Note: the PDK is modified. The flow below ran on ASAP7 with modified .lib files, in which the cells' delays, pin capacitances and power were randomly rescaled. The results are therefore not those of the original ASAP7. The other PDK files (.lef, .gds, wire RC) are unchanged.

$ cat config.mk
export PLATFORM = asap7
export DESIGN_NAME = load_unit_flat
export DESIGN_NICKNAME = d
export VERILOG_FILES = /design/src/rtl/load_unit_if.sv /design/src/rtl/load_unit.sv /design/src/flat_wrapper.sv
export SDC_FILE = /design/constraint.sdc
export NUM_CORES = 1
export LEC_CHECK = 0
export BC_NLDM_LIB_FILES = /design/modified/asap7sc7p5t_AO_RVT_FF_nldm_211120.lib /design/modified/asap7sc7p5t_INVBUF_RVT_FF_nldm_220122.lib /design/modified/asap7sc7p5t_OA_RVT_FF_nldm_211120.lib /design/modified/asap7sc7p5t_SIMPLE_RVT_FF_nldm_211120.lib /design/modified/asap7sc7p5t_SEQ_RVT_FF_nldm_220123.lib
export BUFFER_PORTS_ARGS = -buffer_cell BUFx2_ASAP7_75t_R
export CAP_MARGIN = 20
export CORE_ASPECT_RATIO = 0.9
export CORE_UTILIZATION = 53
export CORNER = BC
export CTS_CLUSTER_SIZE = 10
export DETAILED_ROUTE_END_ITERATION = 8
export PLACE_DENSITY = 0.82
export REMOVE_ABC_BUFFERS = 1
export SYNTH_ARGS = -nofsm -noshare
export SYNTH_HDL_FRONTEND = slang
export SYNTH_SLANG_ARGS = --single-unit
$ cat constraint.sdc
# times in ps, capacitances in fF
create_clock -name clk -period 380 [get_ports clk]
set_input_delay 0 -clock clk [delete_from_list [all_inputs] [get_ports clk]]
set_output_delay 0 -clock clk [all_outputs]
set_load 5 [all_outputs]
$ cat src/rtl/load_unit_if.sv
// Bundle between the MEM-stage pipeline control and the load unit, including the data-memory read port.
// The slave modport is the load unit; the master modport is the pipeline and memory environment.
interface load_unit_if;
  logic        start;
  logic [1:0]  size;
  logic        signedLoad;
  logic [31:0] addr;
  logic        busy;
  logic        done;
  logic [31:0] data;
  logic        addrError;
  logic        busError;
  logic        memReq;
  logic [31:0] memAddr;
  logic        memAck;
  logic [31:0] memRdata;

  modport slave (
    input  start, size, signedLoad, addr, memAck, memRdata,
    output busy, done, data, addrError, busError, memReq, memAddr
  );

  modport master (
    output start, size, signedLoad, addr, memAck, memRdata,
    input  busy, done, data, addrError, busError, memReq, memAddr
  );
endinterface

$ cat src/rtl/load_unit.sv
// MEM-stage load sequencer: issues a word-aligned bus read, waits for the acknowledge,
// then selects the addressed byte or halfword lane and zero- or sign-extends it to 32 bits.
module load_unit #(
  parameter int TIMEOUT    = 16,
  parameter bit BIG_ENDIAN = 1'b1
) (
  input  logic        clk,
  input  logic        rstN,
  load_unit_if.slave  bus
);

  localparam int CNT_W = (TIMEOUT > 2) ? $clog2(TIMEOUT) : 1;
  localparam logic [CNT_W-1:0] TO_LAST = CNT_W'((TIMEOUT > 0) ? TIMEOUT - 1 : 0);

  typedef enum logic {IDLE, REQ} state_t;

  state_t           state;
  logic [1:0]       size_p0;
  logic [1:0]       off_p0;
  logic             sgn_p0;
  logic [CNT_W-1:0] cnt;
  logic             misaligned;

  // Lane select for the configured byte order, followed by zero or sign extension.
  function automatic logic [31:0] extend_lane(input logic [31:0] w, input logic [1:0] sz,
                                              input logic [1:0] off, input logic sgn);
    logic [1:0]         bsel;
    logic               hsel;
    logic signed [7:0]  b;
    logic signed [15:0] h;
    logic [31:0]        r;
    bsel = BIG_ENDIAN ? ~off : off;
    hsel = BIG_ENDIAN ? ~off[1] : off[1];
    b    = w[{bsel, 3'b000} +: 8];
    h    = hsel ? w[31:16] : w[15:0];
    case (sz)
      2'b00:   r = sgn ? 32'(b) : {24'b0, b};
      2'b01:   r = sgn ? 32'(h) : {16'b0, h};
      default: r = w;
    endcase
    return r;
  endfunction

  always_comb begin
    misaligned = 1'b0;
    case (bus.size)
      2'b01:   misaligned = bus.addr[0];
      2'b10:   misaligned = |bus.addr[1:0];
      2'b11:   misaligned = 1'b1;
      default: misaligned = 1'b0;
    endcase
  end

  always_ff @(posedge clk or negedge rstN) begin
    if (!rstN) begin
      state         <= IDLE;
      bus.busy      <= 1'b0;
      bus.done      <= 1'b0;
      bus.addrError <= 1'b0;
      bus.busError  <= 1'b0;
      bus.memReq    <= 1'b0;
      bus.data      <= '0;
      bus.memAddr   <= '0;
      cnt           <= '0;
      size_p0       <= '0;
      off_p0        <= '0;
      sgn_p0        <= 1'b0;
    end else begin
      bus.done      <= 1'b0;
      bus.addrError <= 1'b0;
      bus.busError  <= 1'b0;
      case (state)
        IDLE: begin
          if (bus.start) begin
            if (misaligned) begin
              bus.done      <= 1'b1;
              bus.addrError <= 1'b1;
              bus.data      <= '0;
            end else begin
              size_p0     <= bus.size;
              off_p0      <= bus.addr[1:0];
              sgn_p0      <= bus.signedLoad;
              bus.memAddr <= {bus.addr[31:2], 2'b00};
              bus.memReq  <= 1'b1;
              bus.busy    <= 1'b1;
              cnt         <= '0;
              state       <= REQ;
            end
          end
        end
        REQ: begin
          // An acknowledge in the last allowed cycle still completes normally.
          if (bus.memAck) begin
            bus.data   <= extend_lane(bus.memRdata, size_p0, off_p0, sgn_p0);
            bus.done   <= 1'b1;
            bus.memReq <= 1'b0;
            bus.busy   <= 1'b0;
            state      <= IDLE;
          end else if (TIMEOUT != 0 && cnt == TO_LAST) begin
            bus.data     <= '0;
            bus.done     <= 1'b1;
            bus.busError <= 1'b1;
            bus.memReq   <= 1'b0;
            bus.busy     <= 1'b0;
            state        <= IDLE;
          end else begin
            cnt <= cnt + 1'b1;
          end
        end
        default: state <= IDLE;
      endcase
    end
  end

endmodule

$ cat src/flat_wrapper.sv
// flat-port wrapper written by rule: the top's interface ports become plain ports
module load_unit_flat 
#(
  parameter int TIMEOUT    = 16,
  parameter bit BIG_ENDIAN = 1'b1
)
  (clk, rstN, bus_start, bus_size, bus_signedLoad, bus_addr, bus_memAck, bus_memRdata, bus_busy, bus_done, bus_data, bus_addrError, bus_busError, bus_memReq, bus_memAddr);
  load_unit_if bus_i ();
  input  logic clk;
  input  logic rstN;
  input wire logic [$bits(bus_i.start)-1:0] bus_start;
  input wire logic [$bits(bus_i.size)-1:0] bus_size;
  input wire logic [$bits(bus_i.signedLoad)-1:0] bus_signedLoad;
  input wire logic [$bits(bus_i.addr)-1:0] bus_addr;
  input wire logic [$bits(bus_i.memAck)-1:0] bus_memAck;
  input wire logic [$bits(bus_i.memRdata)-1:0] bus_memRdata;
  output wire logic [$bits(bus_i.busy)-1:0] bus_busy;
  output wire logic [$bits(bus_i.done)-1:0] bus_done;
  output wire logic [$bits(bus_i.data)-1:0] bus_data;
  output wire logic [$bits(bus_i.addrError)-1:0] bus_addrError;
  output wire logic [$bits(bus_i.busError)-1:0] bus_busError;
  output wire logic [$bits(bus_i.memReq)-1:0] bus_memReq;
  output wire logic [$bits(bus_i.memAddr)-1:0] bus_memAddr;
  assign bus_i.start = bus_start;
  assign bus_i.size = bus_size;
  assign bus_i.signedLoad = bus_signedLoad;
  assign bus_i.addr = bus_addr;
  assign bus_i.memAck = bus_memAck;
  assign bus_i.memRdata = bus_memRdata;
  assign bus_busy = bus_i.busy;
  assign bus_done = bus_i.done;
  assign bus_data = bus_i.data;
  assign bus_addrError = bus_i.addrError;
  assign bus_busError = bus_i.busError;
  assign bus_memReq = bus_i.memReq;
  assign bus_memAddr = bus_i.memAddr;
  load_unit #(.TIMEOUT(TIMEOUT), .BIG_ENDIAN(BIG_ENDIAN)) u_core (.clk(clk), .rstN(rstN), .bus(bus_i));
endmodule
$ cat asap7_excerpts/config.mk
# Excerpt of asap7/config.mk
# A value set with ?= is a default, which the design's own settings replace.
export DONT_USE_CELLS          = *x1p*_ASAP7* *xp*_ASAP7*
export DONT_USE_CELLS          += SDF* ICG*
export IO_PLACER_H             ?= M4
export IO_PLACER_V             ?= M5
export PLACE_DENSITY ?= 0.60
export MIN_ROUTING_LAYER       ?= M2
export MIN_CLK_ROUTING_LAYER   ?= M4
export MAX_ROUTING_LAYER       ?= M7
$ cat asap7_excerpts/tech.lef
# Excerpt of asap7/lef/asap7_tech_1x_201209.lef
LAYER M2
  TYPE ROUTING ;
  DIRECTION HORIZONTAL ;
  WIDTH 0.018 ;
  PITCH 0.045 0.036 ;
END M2
LAYER M3
  TYPE ROUTING ;
  DIRECTION VERTICAL ;
  PITCH 0.036 ;
  WIDTH 0.018 ;
END M3
LAYER M4
  TYPE ROUTING ;
  DIRECTION HORIZONTAL ;
  PITCH 0.048 ;
  WIDTH 0.024 ;
END M4
LAYER M5
  TYPE ROUTING ;
  DIRECTION VERTICAL ;
  PITCH 0.048 ;
  WIDTH 0.024 ;
END M5
LAYER M6
  TYPE ROUTING ;
  DIRECTION HORIZONTAL ;
  PITCH 0.064 ;
  WIDTH 0.032 ;
END M6
LAYER M7
  TYPE ROUTING ;
  DIRECTION VERTICAL ;
  PITCH 0.064 ;
  WIDTH 0.032 ;
  TYPE ROUTING ;
  DIRECTION VERTICAL ;
END M7
# Excerpt of asap7/lef/asap7sc7p5t_28_R_1x_220121a.lef
SITE asap7sc7p5t
  CLASS CORE ;
  SIZE 0.054 BY 0.270 ;
END asap7sc7p5t
$ cat asap7_excerpts/setRC.tcl
# Excerpt of asap7/setRC.tcl
# kohm/um and fF/um, for estimates until the routed wires are extracted.
set_layer_rc -layer M2 -resistance 4.62311E-02 -capacitance 1.84542E-01
set_layer_rc -layer M3 -resistance 3.63251E-02 -capacitance 1.53955E-01
set_layer_rc -layer M4 -resistance 2.03083E-02 -capacitance 1.89434E-01
set_layer_rc -layer M5 -resistance 1.93005E-02 -capacitance 1.71593E-01
set_layer_rc -layer M6 -resistance 1.18619E-02 -capacitance 1.76146E-01
set_layer_rc -layer M7 -resistance 1.25311E-02 -capacitance 1.47030E-01
set_wire_rc -signal -resistance 3.23151E-02 -capacitance 1.73323E-01
set_wire_rc -clock -resistance 5.13971E-02 -capacitance 1.44549E-01
$ cat asap7_excerpts/modified/cells.lib
/* Modified .lib (not the original ASAP7 values) */
/* Excerpt of the modified library that the flow read. Cells: for some kinds of gate, the type with
   the most instances after synthesis of the first run. Some cells of the worst setup path after
   synthesis of the first run are included. Delay tables are given for some arcs of that path, cut
   to the rows and columns near its slews and loads. Of an arc's conditions, only those that set its
   delay on the path are kept. Further tables are examples, with their first few index points only.
   Units and nominal conditions, the same in each file, are given once. Other cells, attributes and
   tables are omitted. */
/* /design/modified/asap7sc7p5t_AO_RVT_FF_nldm_211120.lib (modified) */
library (asap7sc7p5t_AO_RVT_FF_nldm_211120) {
  delay_model : table_lookup;
  capacitive_load_unit (1,ff);
  leakage_power_unit : "1pW";
  time_unit : "1ps";
  voltage_unit : "1V";
  nom_voltage : 0.77;
  lu_table_template (delay_template_7x7_x1) {
    variable_1 : input_net_transition;
    variable_2 : total_output_net_capacitance;
  }
  power_lut_template (power_template_7x7_x1) {
    variable_1 : input_transition_time;
    variable_2 : total_output_net_capacitance;
  }
  cell (AO21x1_ASAP7_75t_R) {
    area : 0.08748;
    leakage_power () {
      value : 54.9501;
    }
    pin (Y) {
      direction : output;
      function : "(A1 * A2) + (B)";
      max_capacitance : 46.08;
      internal_power () {
        related_pin : "B";
        when : "(!A1 * !A2)";
        rise_power (power_template_7x7_x1) {
          index_1 ("5, 10");
          index_2 ("0.72, 1.44");
          values ( \
            "0.0747378, 0.0782538", \
            "0.0711492, 0.0740424" \
          );
        }
      }
    }
    pin (A1) {
      direction : input;
      capacitance : 0.663409;
    }
    pin (A2) {
      direction : input;
      capacitance : 0.678565;
    }
    pin (B) {
      direction : input;
      capacitance : 0.678875;
    }
  }
  cell (AO21x2_ASAP7_75t_R) {
    area : 0.10206;
    pin (Y) {
      direction : output;
      function : "(A1 * A2) + (B)";
      max_capacitance : 92.16;
      timing () {
        related_pin : "A1";
        timing_sense : positive_unate;
        timing_type : combinational;
        cell_fall (delay_template_7x7_x1) {
          index_1 ("20, 40, 80");
          index_2 ("1.44, 2.88");
          values ( \
            "38.1505, 42.3781", \
            "47.1226, 51.5236", \
            "59.677, 64.2387" \
          );
        }
      }
    }
    pin (A1) {
      direction : input;
      capacitance : 0.663009;
    }
    pin (A2) {
      direction : input;
      capacitance : 0.680047;
    }
    pin (B) {
      direction : input;
      capacitance : 0.680318;
    }
  }
  cell (AO221x1_ASAP7_75t_R) {
    area : 0.1458;
    pin (Y) {
      direction : output;
      function : "(A1 * A2) + (B1 * B2) + (C)";
      max_capacitance : 46.08;
      timing () {
        related_pin : "C";
        timing_sense : positive_unate;
        timing_type : combinational;
        when : "(A1 * !A2 * B1 * !B2)";
        cell_fall (delay_template_7x7_x1) {
          index_1 ("10, 20");
          index_2 ("0.72, 1.44");
          values ( \
            "38.2384, 42.6931", \
            "42.1534, 46.5955" \
          );
        }
      }
    }
    pin (A1) {
      direction : input;
      capacitance : 0.561106;
    }
    pin (A2) {
      direction : input;
      capacitance : 0.524527;
    }
    pin (B1) {
      direction : input;
      capacitance : 0.610365;
    }
    pin (B2) {
      direction : input;
      capacitance : 0.575217;
    }
    pin (C) {
      direction : input;
      capacitance : 0.571821;
    }
  }
  cell (AO32x1_ASAP7_75t_R) {
    area : 0.11664;
    pin (Y) {
      direction : output;
      function : "(A1 * A2 * A3) + (B1 * B2)";
      max_capacitance : 46.08;
      timing () {
        related_pin : "B1";
        timing_sense : positive_unate;
        timing_type : combinational;
        when : "(A1 * A2 * !A3 * B2)";
        cell_fall (delay_template_7x7_x1) {
          index_1 ("10, 20");
          index_2 ("1.44, 2.88");
          values ( \
            "41.8627, 48.9478", \
            "47.2086, 54.3078" \
          );
        }
      }
    }
    pin (A1) {
      direction : input;
      capacitance : 0.594848;
    }
    pin (A2) {
      direction : input;
      capacitance : 0.502619;
    }
    pin (A3) {
      direction : input;
      capacitance : 0.553669;
    }
    pin (B1) {
      direction : input;
      capacitance : 0.519923;
    }
    pin (B2) {
      direction : input;
      capacitance : 0.474105;
    }
  }
}
/* /design/modified/asap7sc7p5t_INVBUF_RVT_FF_nldm_220122.lib (modified) */
library (asap7sc7p5t_INVBUF_RVT_FF_nldm_211120) {
  lu_table_template (delay_template_7x7_x1) {
    variable_1 : input_net_transition;
    variable_2 : total_output_net_capacitance;
  }
  cell (BUFx12f_ASAP7_75t_R) {
    area : 0.26244;
    pin (Y) {
      direction : output;
      function : "A";
      max_capacitance : 368.64;
      timing () {
        related_pin : "A";
        timing_sense : positive_unate;
        timing_type : combinational;
        cell_fall (delay_template_7x7_x1) {
          index_1 ("10, 20");
          index_2 ("5.76, 11.52, 23.04");
          values ( \
            "20.9207, 23.5605, 27.9949", \
            "25.4657, 28.1259, 32.5866" \
          );
        }
      }
    }
    pin (A) {
      direction : input;
      capacitance : 3.09608;
    }
  }
  cell (BUFx2_ASAP7_75t_R) {
    area : 0.0729;
    leakage_power () {
      value : 66.9735;
    }
    pin (Y) {
      direction : output;
      function : "A";
      max_capacitance : 92.16;
    }
    pin (A) {
      direction : input;
      capacitance : 0.68668;
    }
  }
  cell (INVx1_ASAP7_75t_R) {
    area : 0.04374;
    leakage_power () {
      value : 13.6988;
    }
    pin (Y) {
      direction : output;
      function : "!A";
      max_capacitance : 46.08;
      timing () {
        related_pin : "A";
        timing_sense : negative_unate;
        timing_type : combinational;
        cell_fall (delay_template_7x7_x1) {
          index_1 ("20, 40, 80");
          index_2 ("2.88, 5.76, 11.52");
          values ( \
            "13.3538, 19.7618, 32.0249", \
            "17.3857, 25.3424, 38.0434", \
            "22.3395, 33.133, 49.3225" \
          );
        }
      }
    }
    pin (A) {
      direction : input;
      capacitance : 0.923017;
    }
  }
}
/* /design/modified/asap7sc7p5t_OA_RVT_FF_nldm_211120.lib (modified) */
library (asap7sc7p5t_OA_RVT_FF_nldm_211120) {
  lu_table_template (delay_template_7x7_x1) {
    variable_1 : input_net_transition;
    variable_2 : total_output_net_capacitance;
  }
  cell (OA211x2_ASAP7_75t_R) {
    area : 0.11664;
    leakage_power () {
      value : 52.7376;
    }
    pin (Y) {
      direction : output;
      function : "(A1 * B * C) + (A2 * B * C)";
      max_capacitance : 92.16;
      timing () {
        related_pin : "A1";
        timing_sense : positive_unate;
        timing_type : combinational;
        cell_rise (delay_template_7x7_x1) {
          index_1 ("5, 10, 20");
          index_2 ("1.44, 2.88");
          values ( \
            "31.9424, 36.7018", \
            "34.2849, 38.8864", \
            "38.795, 43.5082" \
          );
        }
      }
    }
    pin (A1) {
      direction : input;
      capacitance : 0.600694;
    }
    pin (A2) {
      direction : input;
      capacitance : 0.633165;
    }
    pin (B) {
      direction : input;
      capacitance : 0.485089;
    }
    pin (C) {
      direction : input;
      capacitance : 0.49646;
    }
  }
}
/* /design/modified/asap7sc7p5t_SIMPLE_RVT_FF_nldm_211120.lib (modified) */
library (asap7sc7p5t_SIMPLE_RVT_FF_nldm_250407) {
  lu_table_template (delay_template_7x7) {
    variable_1 : input_net_transition;
    variable_2 : total_output_net_capacitance;
  }
  power_lut_template (power_template_7x7) {
    variable_1 : input_transition_time;
    variable_2 : total_output_net_capacitance;
  }
  cell (AND2x2_ASAP7_75t_R) {
    area : 0.08748;
    cell_leakage_power : 38.3836;
    leakage_power () {
      value : 38.3836;
    }
    pin (Y) {
      direction : output;
      function : "(A * B)";
      max_capacitance : 92.16;
      timing () {
        related_pin : "A";
        timing_sense : positive_unate;
        timing_type : combinational;
        cell_rise (delay_template_7x7) {
          index_1 ("5, 10, 20");
          index_2 ("1.44, 2.88");
          values ( \
            "19.6441, 23.0078", \
            "20.9553, 24.3158", \
            "23.2954, 26.6736" \
          );
        }
      }
      internal_power () {
        related_pin : "B";
        rise_power (power_template_7x7) {
          index_1 ("5, 10, 20");
          index_2 ("1.44, 2.88, 5.76");
          values ( \
            "0.363809, 0.375958, 0.387651", \
            "0.358307, 0.368927, 0.381803", \
            "0.351384, 0.357953, 0.371745" \
          );
        }
      }
    }
    pin (A) {
      direction : input;
      capacitance : 0.571182;
    }
    pin (B) {
      direction : input;
      capacitance : 0.582781;
    }
  }
  cell (NAND2x1_ASAP7_75t_R) {
    area : 0.08748;
    cell_leakage_power : 29.9393;
    leakage_power () {
      value : 29.9393;
    }
    pin (Y) {
      direction : output;
      function : "(!A) + (!B)";
      max_capacitance : 46.08;
      timing () {
        related_pin : "A";
        timing_sense : negative_unate;
        timing_type : combinational;
        cell_rise (delay_template_7x7) {
          index_1 ("5, 10, 20");
          index_2 ("0.72, 1.44, 2.88");
          values ( \
            "10.9345, 13.7577, 19.2455", \
            "13.2455, 16.0856, 21.6108", \
            "17.335, 20.7142, 26.4572" \
          );
        }
      }
    }
    pin (A) {
      direction : input;
      capacitance : 1.03582;
    }
    pin (B) {
      direction : input;
      capacitance : 1.03733;
    }
  }
  cell (NOR2x1_ASAP7_75t_R) {
    area : 0.08748;
    cell_leakage_power : 36.2396;
    leakage_power () {
      value : 36.2396;
    }
    pin (Y) {
      direction : output;
      function : "(!A * !B)";
      max_capacitance : 46.08;
      timing () {
        related_pin : "A";
        timing_sense : negative_unate;
        timing_type : combinational;
        cell_rise (delay_template_7x7) {
          index_1 ("5, 10");
          index_2 ("0.72, 1.44, 2.88");
          values ( \
            "10.3653, 13.2512, 18.8955", \
            "12.2271, 15.2051, 20.8777" \
          );
        }
      }
    }
    pin (A) {
      direction : input;
      capacitance : 1.15481;
    }
    pin (B) {
      direction : input;
      capacitance : 1.17044;
    }
  }
  cell (OR3x1_ASAP7_75t_R) {
    area : 0.08748;
    cell_leakage_power : 50.2366;
    leakage_power () {
      value : 50.2366;
    }
    pin (Y) {
      direction : output;
      function : "(A) + (B) + (C)";
      max_capacitance : 46.08;
      timing () {
        related_pin : "A";
        timing_sense : positive_unate;
        timing_type : combinational;
        cell_rise (delay_template_7x7) {
          index_1 ("5, 10");
          index_2 ("0.72, 1.44");
          values ( \
            "16.9754, 20.5124", \
            "19.3667, 22.9082" \
          );
        }
      }
    }
    pin (A) {
      direction : input;
      capacitance : 0.745212;
    }
    pin (B) {
      direction : input;
      capacitance : 0.699033;
    }
    pin (C) {
      direction : input;
      capacitance : 0.736746;
    }
  }
  cell (TIEHIx1_ASAP7_75t_R) {
    area : 0.04374;
    cell_leakage_power : 0.432423;
    leakage_power () {
      value : 0.432423;
    }
    pin (H) {
      direction : output;
      function : "1";
    }
  }
}
/* /design/modified/asap7sc7p5t_SEQ_RVT_FF_nldm_220123.lib (modified) */
library (asap7sc7p5t_SEQ_RVT_FF_nldm_220123) {
  lu_table_template (delay_template_7x7) {
    variable_1 : input_net_transition;
    variable_2 : total_output_net_capacitance;
  }
  power_lut_template (passive_power_template_7x1) {
    variable_1 : input_transition_time;
  }
  cell (DFFASRHQNx1_ASAP7_75t_R) {
    area : 0.37908;
    leakage_power () {
      value : 114.403;
    }
    pin (QN) {
      direction : output;
      function : "IQN";
      max_capacitance : 46.08;
      timing () {
        related_pin : "CLK";
        timing_sense : non_unate;
        timing_type : rising_edge;
        cell_rise (delay_template_7x7) {
          index_1 ("5, 10");
          index_2 ("2.88, 5.76, 11.52");
          values ( \
            "45.3793, 54.8637, 70.9975", \
            "46.8767, 56.3592, 72.5292" \
          );
        }
      }
    }
    pin (CLK) {
      direction : input;
      capacitance : 0.523278;
      internal_power () {
        when : "(!D * !RESETN * !SETN * !QN)";
        rise_power (passive_power_template_7x1) {
          index_1 ("5, 10");
          values ( \
            "0.230805, 0.227465" \
          );
        }
      }
    }
    pin (D) {
      direction : input;
      capacitance : 0.648366;
    }
    pin (RESETN) {
      direction : input;
      capacitance : 0.835025;
    }
    pin (SETN) {
      direction : input;
      capacitance : 1.21104;
    }
    ff (IQN,IQNN) {
      clear : "!SETN";
      clocked_on : "CLK";
      next_state : "!D";
      preset : "!RESETN";
    }
  }
}
# results with the modified .lib
# Use of the excerpt's cells after synthesis of the first run
[synth_cell_usage] cell="INVx1" count=77 area_um2=3.368
[synth_cell_usage] cell="DFFASRHQNx1" count=76 area_um2=28.810
[synth_cell_usage] cell="AND2x2" count=74 area_um2=6.474
[synth_cell_usage] cell="AO21x1" count=70 area_um2=6.124
[synth_cell_usage] cell="AO32x1" count=33 area_um2=3.849
[synth_cell_usage] cell="BUFx2" count=31 area_um2=2.260
[synth_cell_usage] cell="OR3x1" count=25 area_um2=2.187
[synth_cell_usage] cell="OA211x2" count=7 area_um2=0.816
[synth_cell_usage] cell="NOR2x1" count=4 area_um2=0.350
[synth_cell_usage] cell="NAND2x1" count=3 area_um2=0.262
[synth_cell_usage] cell="BUFx12f" count=1 area_um2=0.262
[synth_cell_usage] cell="AO221x1" count=1 area_um2=0.146
[synth_cell_usage] cell="AO21x2" count=1 area_um2=0.102
[synth_cell_usage] cell="TIEHIx1" count=1 area_um2=0.044
[synth_cell_usage] cell="types not in the excerpt (14)" count=32 area_um2=3.689
[synth_cell_usage] cell="all cells" count=436 area_um2=58.743

# Slew, load and delay along the worst setup path after synthesis of the first run
# No wires, ideal clock.
[synth_path_start] path_kind="flip-flop to flip-flop" launch_clk_at_ps=0.0
[synth_path_arcs] cell="DFFASRHQNx1" pins="CLK to QN" edges="rise to rise" input_slew_ps=0.0 load_cap_fF=5.04 cell_delay_ps=51.0 out_arrival_ps=51.0
[synth_path_arcs] cell="INVx1" pins="A to Y" edges="rise to fall" input_slew_ps=38.9 load_cap_fF=4.61 cell_delay_ps=21.9 out_arrival_ps=72.9
[synth_path_arcs] cell="AO21x2" pins="A1 to Y" edges="fall to fall" input_slew_ps=28.1 load_cap_fF=1.78 cell_delay_ps=42.8 out_arrival_ps=115.7
[synth_path_arcs] cell="AO32x1" pins="B1 to Y" edges="fall to fall" input_slew_ps=16.3 load_cap_fF=1.58 cell_delay_ps=45.9 out_arrival_ps=161.6
[synth_path_arcs] cell="BUFx6f" pins="A to Y" edges="fall to fall" input_slew_ps=22.4 load_cap_fF=8.89 cell_delay_ps=30.4 out_arrival_ps=192.0
[synth_path_arcs] cell="BUFx12f" pins="A to Y" edges="fall to fall" input_slew_ps=17.2 load_cap_fF=7.27 cell_delay_ps=24.9 out_arrival_ps=216.9
[synth_path_arcs] cell="AO221x1" pins="C to Y" edges="fall to fall" input_slew_ps=11.3 load_cap_fF=0.55 cell_delay_ps=37.7 out_arrival_ps=254.6
[synth_path_arcs] cell="AO32x1" pins="A3 to Y" edges="fall to fall" input_slew_ps=14.0 load_cap_fF=0.65 cell_delay_ps=41.0 out_arrival_ps=295.6
[synth_path_end] t_arrival_ps=295.6 required_time_ps=372.8 path_slack_ps=77.3

# results with the modified .lib
==> results of run 1 <==
[critical path: stages (launching register included)]
cell and delay [ps]:
DFFASRHQNx1 68, INVx1 32, AO21x2 51, AO32x1 50, BUFx3 38, AND3x1 45
OR4x1 56
[cell type report]
cell class	instances	area, um2
clock buffer	10	1.064
clock inverter	5	0.3499
fill	512	25.78
inverter	78	3.426
multi-input combinational	246	23.66
sequential	76	28.81
tap	72	2.100
tie	78	3.412
timing repair buffer	256	19.00
[cell usage after synthesis, drive strengths merged]
master,instances
OR2,1
INV,78
AO221,1
OR3,25
DFFASRHQN,76
NAND3,1
AO32,33
NOR2,4
TIELO,1
TIEHI,1
AOI21,3
AND3,6
AO21,71
AO222,6
NAND2,3
OR5,1
AND4,3
AND2,74
OA21,2
OA211,7
OR4,2
BUF,34
OAI21,3
[state kept, by name, summed over array words and instances (netlist names)]
signal                flops
u_core.state              1
u_core.sgn_p0             1
u_core.bus.addrError      1
u_core.bus.data          32
u_core.bus.memAddr       30
u_core.cnt                4
u_core.off_p0             2
u_core.bus.busy           1
u_core.bus.busError       1
u_core.size_p0            2
u_core.bus.done           1
[repair_timing]
action / 4_1_cts / 5_1_grt
setup buffers: 0 / 0
hold buffers: 107 / 1
hold endpoints to repair: 133 / 1
[logic make-up (layout without fill, tap and decap cells)]
kind of cell	after synthesis	in the layout	synth area share, %
compound gates	126	126	22.11
other cells	2	78	0.1489
simple gates	120	120	18.17
flops	76	76	49.04
buf+inv	112	349	10.52
[worst paths after layout]
check                                             start                            endpoint  slack [ps]  cells past startpoint
setup / recovery           u_core.off_p0[1]$_DFFE_PN0P_     u_core.bus.data[15]$_DFFE_PN0P_          32                      6
hold / removal                          bus_memRdata[5]      u_core.bus.data[5]$_DFFE_PN0P_         0.9                      3
setup reg to reg           u_core.off_p0[1]$_DFFE_PN0P_     u_core.bus.data[15]$_DFFE_PN0P_          32                      6
hold reg to reg             u_core.bus.busy$_DFFE_PN0P_         u_core.bus.busy$_DFFE_PN0P_          46                      1
max in group asynchronous                          rstN      u_core.bus.data[0]$_DFFE_PN0P_         324                      5
min in group asynchronous                          rstN  u_core.bus.memAddr[27]$_DFFE_PN0P_           9                      5
[through the flow]
| step | area, um2 | instances | power (mW) |
|---|---|---|---|
| after floorplan | 59.31 | 478 | 0.6059 |
| after global routing | 81.82 | 821 | 0.9322 |
| after global placement | 72.43 | 698 | 0.7163 |
| final | 81.82 | 821 | 0.9031 |
| after CTS | 81.75 | 820 | 0.8959 |
| after detailed placement | 72.43 | 698 | 0.7218 |
[per-layer routing]
metal	share of wire [%]	GRT usage, %	wire (um)	vias up
M6	0	0	0	0
M5	5.9	4.764	90	0
M1	-	-	-	2000
M4	16	4.186	241	94
M2	29	25.66	444	2756
M3	49	24.11	760	521
M7	0	0	0	-
[report_power, final]
part | total [mW] | internal, mW | switching (mW)
combinational | 0.474 | 0.152 | 0.322
clock | 0.161 | 0.0430 | 0.118
sequential | 0.268 | 0.228 | 0.0397
==> flow_summary_export.csv, run 1 <==
group,metric,value,unit
status,status,"finished clean",
critical_path,crit_path_end_kind,"flop",
place,port_buffers,137,
timing,report.final.slew_viol_count,0,
drt,viasPerCell,6.542,
drt,drc,0,
timing,tightest_slew,122.4,ps
global_route,grt_first_pass_wirelength,2.424,mm
synth,yosysWarnings,1,
drt,ant_nets,0,
pwr,p_leak,26.06,nW
drt,vias,5371,
global_route,track_usage,11.93,%
timing,tns,0,ps
timing,worst_slack,31.55,ps
final_layout,layout_commonest_cell,"BUFx2",
final_layout,drive_above_1_share,48.46,%
critical_path,required,451,ps
final_layout,final_cell_mix,"243 x BUFx2, 77 x INVx1, 76 x DFFASRHQNx1, 76 x TIEHIx1, 74 x AND2x2",
pwr,pwr_density_cell,11040,nW/um2
cts,clockBufferDepth,2,
synth,syn-mean-instance-area,0.1347,um2
synth,synth-seq-area-share,49.04,%
critical_path,criticalPathCategory,"flop to flop",
synth,synth_cell_types,28,
final_layout,final_nets,816,
flow_run,maxCapViolations,0,
drt,drtPass1Iterations,4,
synth,syn-instance-count,436,
timing,rsz0062_at_grt,"no",
final_layout,num_antenna_cells,0,
timing,finClkSkew,5.299,ps
synth,ys_ff_latch,76,
timing,holdWs,0.9130,ps
cts,cts_tree,"done",
timing,setup-violations-final,0,
floorplan,die_x,13.10,um
cts,cts_max_level,3,
synth,ys_top_cells_by_area,"DFFASRHQNx1 49%, AND2x2 11%, AO21x1 10%, AO32x1 6.6%, INVx1 5.7%",
drt,dr.first_iter.drc_count,157,
drt,wire_per_inst,1.871,um
floorplan,start_util,54.59,%
synth,synth_top_cell_by_area,"DFFASRHQNx1",
cts,cts_sinks,76,
synth,netlist_area,58.74,um2
cts,cts_made_buffers,9,
global_route,grt_pass1_vias,5071,
global_route,grt_overflow,0,
global_route,grt_start_max_net_pins,60,
timing,fin_crit_sh,91.70,%
floorplan,die_h,11.99,um
floorplan,num_rows,36,
synth,synth_top_area_share,49.04,%
drt,totalWireLength,1.536,mm
final_layout,areaGrowthSynthToFinish,39.29,%
cts,cts_root_buf,"BUFx4",
timing,fin_crit,348.5,ps
critical_path,setup.worst_path.start_class,"flop",
floorplan,io_pins,140,
timing,hold_viol,0,
place,post-place-ws,44.34,ps
critical_path,cp_max_fo,10,
min_path,hold_path.class,"input port to flop",
pwr,ir_drop,4.882,mV
cts,clock_latency,76,ps
place,gp_congestion,0.5573,
place,dp_hpwl,1.012,mm
timing,relSlewSlack,61.73,%
floorplan,dieArea,157.0,um2
final_layout,fin_util,76.04,%
critical_path,arrival,419,ps
floorplan,core-area,107.6,um2
cts,cts.clk_slew.worst_paths,29,ps
timing,fmax,2870,MHz
No activity file was read; power rests on OpenSTA's default activity.
==> inputs of run 2 (changes only) <==
Settings changed: CORE_UTILIZATION 53 to 54, CTS_BUF_LIST from default to BUFx4_ASAP7_75t_R BUFx8_ASAP7_75t_R, PLACE_DENSITY 0.82 to 0.83.
# results with the modified .lib
==> run 2 against run 1 <==
Effect of this change:
- first-iteration DRC count grew 13%
- final area increased by 1.2%
- register-to-register slack about the same
- routed wire length shrank 0.85%
- hold slack gained 1.3 ps
- sequential share of layout area fell by 0.41 points
- critical path type unchanged
- critical endpoint is now u_core.bus.data[25]$_DFFE_PN0P_
- largest cell class unchanged
==> flow_summary_export.csv, run 2 (same netlist as run 1, synthesis figures left out) <==
group,metric,value,unit
status,status,"finished clean",
min_path,hold_path.class,"input port to flop",
floorplan,io_pins,140,
cts,clockBufferDepth,2,
final_layout,reg_top3,"u_core.bus.data (32), u_core.bus.memAddr (30), u_core.cnt (4)",
final_layout,drive_above_1_share,48.94,%
final_layout,areaGrowthSynthToFinish,40.93,%
pwr,total_power,0.9155,mW
cts,cts_root_buf,"BUFx4",
floorplan,dieArea,154.6,um2
critical_path,worstPathCellList,"INVx1 > AO21x2 > AO32x1 > BUFx6f > OR3x1 > AO32x1",
final_layout,top_register,"u_core.bus.data",
critical_path,cpMaxStageDelayCell,"AO32x1",
min_path,hold_start,"bus_memRdata[27]",
critical_path,crit_top_cell,"AO32x1",
timing,setup-violations-final,0,
drt,viasPerCell,6.563,
cts,cts_sinks,76,
drt,drtPass1Iterations,4,
timing,tightest_slew,136.0,ps
final_layout,layout_commonest_cell,"BUFx2",
pwr,p_leak,26.68,nW
cts,clock_latency,77,ps
place,port_buffers,137,
cts,cts_tree,"done",
drt,totalWireLength,1.523,mm
min_path,min_path_cells,4,
final_layout,final_area,82.79,um2
place,gp_congestion,0.5445,
floorplan,num_rows,36,
timing,tns,0,ps
min_path,hold_end,"u_core.bus.data[27]$_DFFE_PN0P_",
timing,fin_crit_sh,91.86,%
critical_path,cp_max_fo,10,
critical_path,r2r-start,"u_core.off_p0[1]$_DFFE_PN0P_",
critical_path,reg2reg_depth,6,
timing,finClkSkew,5.584,ps
critical_path,arrival,420,ps
drt,drc,0,
floorplan,start_util,55.13,%
drt,ant_nets,0,
timing,hold_viol,0,
floorplan,die_x,12.99,um
critical_path,crit_start,"u_core.off_p0[1]$_DFFE_PN0P_",
place,post-place-ws,44.24,ps
critical_path,setup.worst_path.start_class,"flop",
critical_path,slowest_delay,77,ps
drt,drt-m2-wl,446,um
drt,highest_layer,"M5",
drt,dr.first_iter.drc_count,178,
critical_path,required,451,ps
cts,cts_max_level,3,
drt,m4WireLength,241,um
final_layout,instances_no_fill,828,
place,dp_hpwl,1.020,mm
flow_run,maxCapViolations,0,
final_layout,largest_reg_flops,32,
floorplan,die_h,11.90,um
global_route,grt_start_max_net_pins,34,
pwr,pwr_density_cell,11060,nW/um2
global_route,track_usage,12.46,%
pwr,ir_drop,4.832,mV
global_route,grt_pass1_vias,5326,
critical_path,criticalPathCategory,"flop to flop",
cts,cts.clk_slew.worst_paths,31,ps
final_layout,num_antenna_cells,0,
drt,wire_per_inst,1.839,um
critical_path,crit_path_end_kind,"flop",
timing,fin_crit,349.1,ps
critical_path,r2r_slack,31,ps
timing,worst_slack,30.93,ps
cts,cts_made_buffers,9,
drt,dr_wl_m3,755,um
final_layout,final_cell_mix,"249 x BUFx2, 77 x INVx1, 76 x DFFASRHQNx1, 76 x TIEHIx1, 74 x AND2x2",
timing,rsz0062_at_grt,"no",
global_route,grt_overflow,0,
place,placed_cell_area,72.99,um2
drt,vias,5434,
global_route,grt_first_pass_wirelength,2.474,mm
timing,relSlewSlack,57.51,%
critical_path,timing.rr.end,"u_core.bus.data[25]$_DFFE_PN0P_",
place,numPlacedInstances,699,
floorplan,core-area,106.6,um2
timing,fmax,2865,MHz
timing,report.final.slew_viol_count,0,
final_layout,final_nets,822,
==> run 2: changes by cell type in the layout (fill, tap and decap cells not counted) <==
cell,delta
BUFx2,+6
BUFx16f,+2
INVx5,+1
BUFx6f,-1
BUFx3,-1
INVx3,-1
INVx4,+1
==> run 2: layer usage <==
layer  global-route usage (%)  up-vias
M6                          0        0
M3                      25.72      537
M5                      3.960        0
M1                          -     2013
M4                      5.042      104
M2                      26.48     2780
M7                          0        -
==> run 2: power by group <==
part	total (mW)	switching [mW]	internal (mW)
registers	0.267	0.0383	0.228
logic	0.479	0.324	0.155
clock network	0.170	0.124	0.0464
total	0.916	0.486	0.430
==> run 2: final cells by class <==
type / instances / area [um2]
Sequential cell: 76 / 28.81
Fill cell: 488 / 23.77
Multi-Input combinational cell: 246 / 23.66
Timing Repair Buffer: 262 / 19.81
Inverter: 78 / 3.426
Tie cell: 78 / 3.412
Tap cell: 72 / 2.100
Clock buffer: 10 / 1.094
Clock inverter: 6 / 0.4666
==> run 2: critical path, delay by kind of cell (launching register included) <==
family / cells / cell delay [ps]
buffers and inverters: 2 / 75
AOI/OAI and AO/OA: 3 / 166
and+or+nand+nor: 1 / 39
DFF: 1 / 59
==> run 2: what timing repair did <==
item                                   CTS  global route
endpoints found under the hold margin  115             1
resized for setup                        0             0
hold buffers                           112             1
setup buffers                            0             0
==> run 2: per-stage QoR <==
stage	utilization, %	hold slack, ps
after detailed placement	68.50	14.28
after global routing	77.70	0.3352
after floorplan	-	-16.57
final	77.70	2.250
after CTS	77.63	0.6553
after global placement	67.90	28.81
==> run 2: how the worst max path moves through the flow <==
| stage | end | slack (ps) |
|---|---|---|
| floorplan | u_core.bus.data[15]$_DFFE_PN0P_ | 3 |
| global placement | u_core.bus.data[30]$_DFFE_PN0P_ | 51 |
| detailed placement | u_core.bus.data[30]$_DFFE_PN0P_ | 44 |
| CTS | u_core.bus.data[30]$_DFFE_PN0P_ | 37 |
| global route | u_core.bus.data[29]$_DFFE_PN0P_ | 28 |
| finish | u_core.bus.data[25]$_DFFE_PN0P_ | 31 |
==> inputs of run 3 (changes only) <==
Settings changed: CORE_UTILIZATION 54 to 49, PLACE_DENSITY 0.83 to 0.8.
Clock period 380 ps to 310 ps, I/O delays scaled along.
# results with the modified .lib
==> run 3 against run 2 <==
Effect of this change:
- the flow now finishes with violations (setup timing)
- total power rose by 23%
- routed wire length up 2.6%
- non-clock buffer count up 8
- highest routed layer unchanged
==> flow_summary_export.csv, run 3 (same netlist as run 1, synthesis figures left out) <==
group,metric,value,unit
status,status,"finished with violations",
status,violations,"setup timing",
critical_path,criticalPathCategory,"flop to flop",
final_layout,final_nets,830,
critical_path,required,381,ps
cts,cts_max_level,3,
drt,viasPerCell,6.458,
global_route,gr-usage-m3,23.83,%
critical_path,setup.worst_path.start_class,"flop",
final_layout,reg_top3,"u_core.bus.data (32), u_core.bus.memAddr (30), u_core.cnt (4)",
critical_path,cpMaxStageDelayCell,"DFFASRHQNx1",
critical_path,crit_top_cell,"AO32x1",
min_path,min_path_cells,5,
global_route,track_usage,11.74,%
cts,cts_resized,0,
final_layout,drive_above_1_share,49.48,%
drt,ant_nets,0,
place,dp_hpwl,1.076,mm
floorplan,start_util,49.78,%
timing,worst_slack,-2.240,ps
timing,hold_viol,0,
place,gp_congestion,0.5608,
timing,finClkSkew,4.767,ps
drt,drtPass1Iterations,4,
global_route,grt_pass1_vias,5331,
drt,drc,0,
final_layout,final_cell_mix,"248 x BUFx2, 77 x INVx1, 76 x DFFASRHQNx1, 76 x TIEHIx1, 74 x AND2x2",
floorplan,num_rows,38,
critical_path,slowest_delay,59,ps
floorplan,io_pins,140,
drt,wire_per_inst,1.860,um
cts,clock_latency,77,ps
final_layout,fin_util,70.51,%
final_layout,largest_reg_flops,32,
place,port_buffers,137,
critical_path,arrival,383,ps
cts,post-cts-setup-buffer-count,0,
timing,fin_crit,312.2,ps
critical_path,worstPathCellList,"AND2x2 > AO21x2 > AO32x1 > BUFx3 > OR3x1 > AO32x1",
cts,cts_root_buf,"BUFx4",
min_path,hold_start,"bus_addr[30]",
critical_path,reg2reg_depth,6,
min_path,hold_end,"u_core.bus.memAddr[30]$_DFFE_PN0P_",
pwr,ir_drop,3.971,mV
final_layout,num_antenna_cells,0,
pwr,p_leak,26.92,nW
global_route,grt_start_max_net_pins,35,
final_layout,top_register,"u_core.bus.data",
timing,report.final.slew_viol_count,0,
timing,tightest_slew,138.5,ps
global_route,grt-busiest-layer,"M2",
drt,totalWireLength,1.562,mm
global_route,use_m4,4.756,%
floorplan,die_x,13.54,um
global_route,grt_first_pass_wirelength,2.480,mm
drt,vias,5425,
cts,cts.clk_slew.worst_paths,29,ps
timing,setup-violations-final,9,
pwr,pwr_density_cell,13520,nW/um2
critical_path,r2r_slack,-2,ps
final_layout,areaGrowthSynthToFinish,41.65,%
global_route,use_m2,24.62,%
global_route,grt_overflow,0,
timing,fmax,3203,MHz
min_path,hold_path.class,"input port to flop",
floorplan,dieArea,167.7,um2
timing,rsz0062_at_grt,"yes",
timing,tns,-8.425,ps
critical_path,r2r-start,"u_core.off_p0[1]$_DFFE_PN0P_",
cts,clockBufferDepth,2,
cts,cts_made_buffers,9,
drt,dr.first_iter.drc_count,119,
timing,relSlewSlack,56.73,%
timing,fin_crit_sh,100.7,%
place,post-place-ws,5.886,ps
cts,cts_sinks,76,
flow_run,maxCapViolations,0,
critical_path,crit_path_end_kind,"flop",
critical_path,timing.rr.end,"u_core.bus.data[27]$_DFFE_PN0P_",
floorplan,core-area,118.0,um2
cts,cts_tree,"done",
floorplan,die_h,12.39,um
critical_path,cp_max_fo,8,
timing,holdWs,4.331,ps
final_layout,layout_commonest_cell,"BUFx2",
-- run 3: timing repair --
item / in CTS / in global routing
endpoints found under the setup margin: 0 / 16
hold buffers: 112 / 0
endpoints found under the hold margin: 132 / 0
-- run 3: layout make-up --
class / instances / area (um2)
Tie cell: 78 / 3.412
Multi-Input combinational cell: 246 / 23.66
Tap cell: 76 / 2.216
Sequential cell: 76 / 28.81
Clock buffer: 11 / 1.196
Fill cell: 540 / 34.80
Clock inverter: 5 / 0.3645
Inverter: 78 / 3.426
Timing Repair Buffer: 270 / 20.12
-- run 3: per-layer routing --
metal,part of all wire (%),vias to the layer above,wire length (um)
M2,31,2824,484
M5,5.4,0,85
M7,0,-,0
M4,14,100,225
M6,0,0,0
M1,-,2029,-
M3,49,472,767
-- run 3: how the worst max path moves through the flow --
stage	cells after the start	slack [ps]	endpoint	startpoint
floorplan	5	-67	u_core.bus.data[15]$_DFFE_PN0P_	u_core.off_p0[1]$_DFFE_PN0P_
global placement	6	11	u_core.bus.data[27]$_DFFE_PN0P_	u_core.off_p0[1]$_DFFE_PN0P_
detailed placement	6	6	u_core.bus.data[31]$_DFFE_PN0P_	u_core.off_p0[1]$_DFFE_PN0P_
CTS	6	2	u_core.bus.data[20]$_DFFE_PN0P_	u_core.off_p0[1]$_DFFE_PN0P_
global route	6	-8	u_core.bus.data[29]$_DFFE_PN0P_	u_core.off_p0[1]$_DFFE_PN0P_
finish	6	-2	u_core.bus.data[27]$_DFFE_PN0P_	u_core.off_p0[1]$_DFFE_PN0P_
-- run 3: worst max-delay path: cells and delay by family (launching register included) --
| family | cells | cell delay [ps] |
|---|---|---|
| compound gates | 3 | 133 |
| flops | 1 | 59 |
| simple gates | 2 | 69 |
| buf+inv | 1 | 42 |
-- run 3: stage by stage --
stage | std cells | total power [mW] | cell area [um2]
2_1_floorplan | 478 | 0.7427 | 59.31
3_3_place_gp | 712 | 0.8889 | 73.48
3_5_place_dp | 712 | 0.8972 | 73.48
4_1_cts | 840 | 1.122 | 83.21
5_1_grt | 840 | 1.168 | 83.21
6_report | 840 | 1.125 | 83.21
-- run 3: power breakdown --
group          switching, mW  internal, mW
Clock                  0.144        0.0593
Sequential            0.0418         0.280
Combinational          0.406         0.194
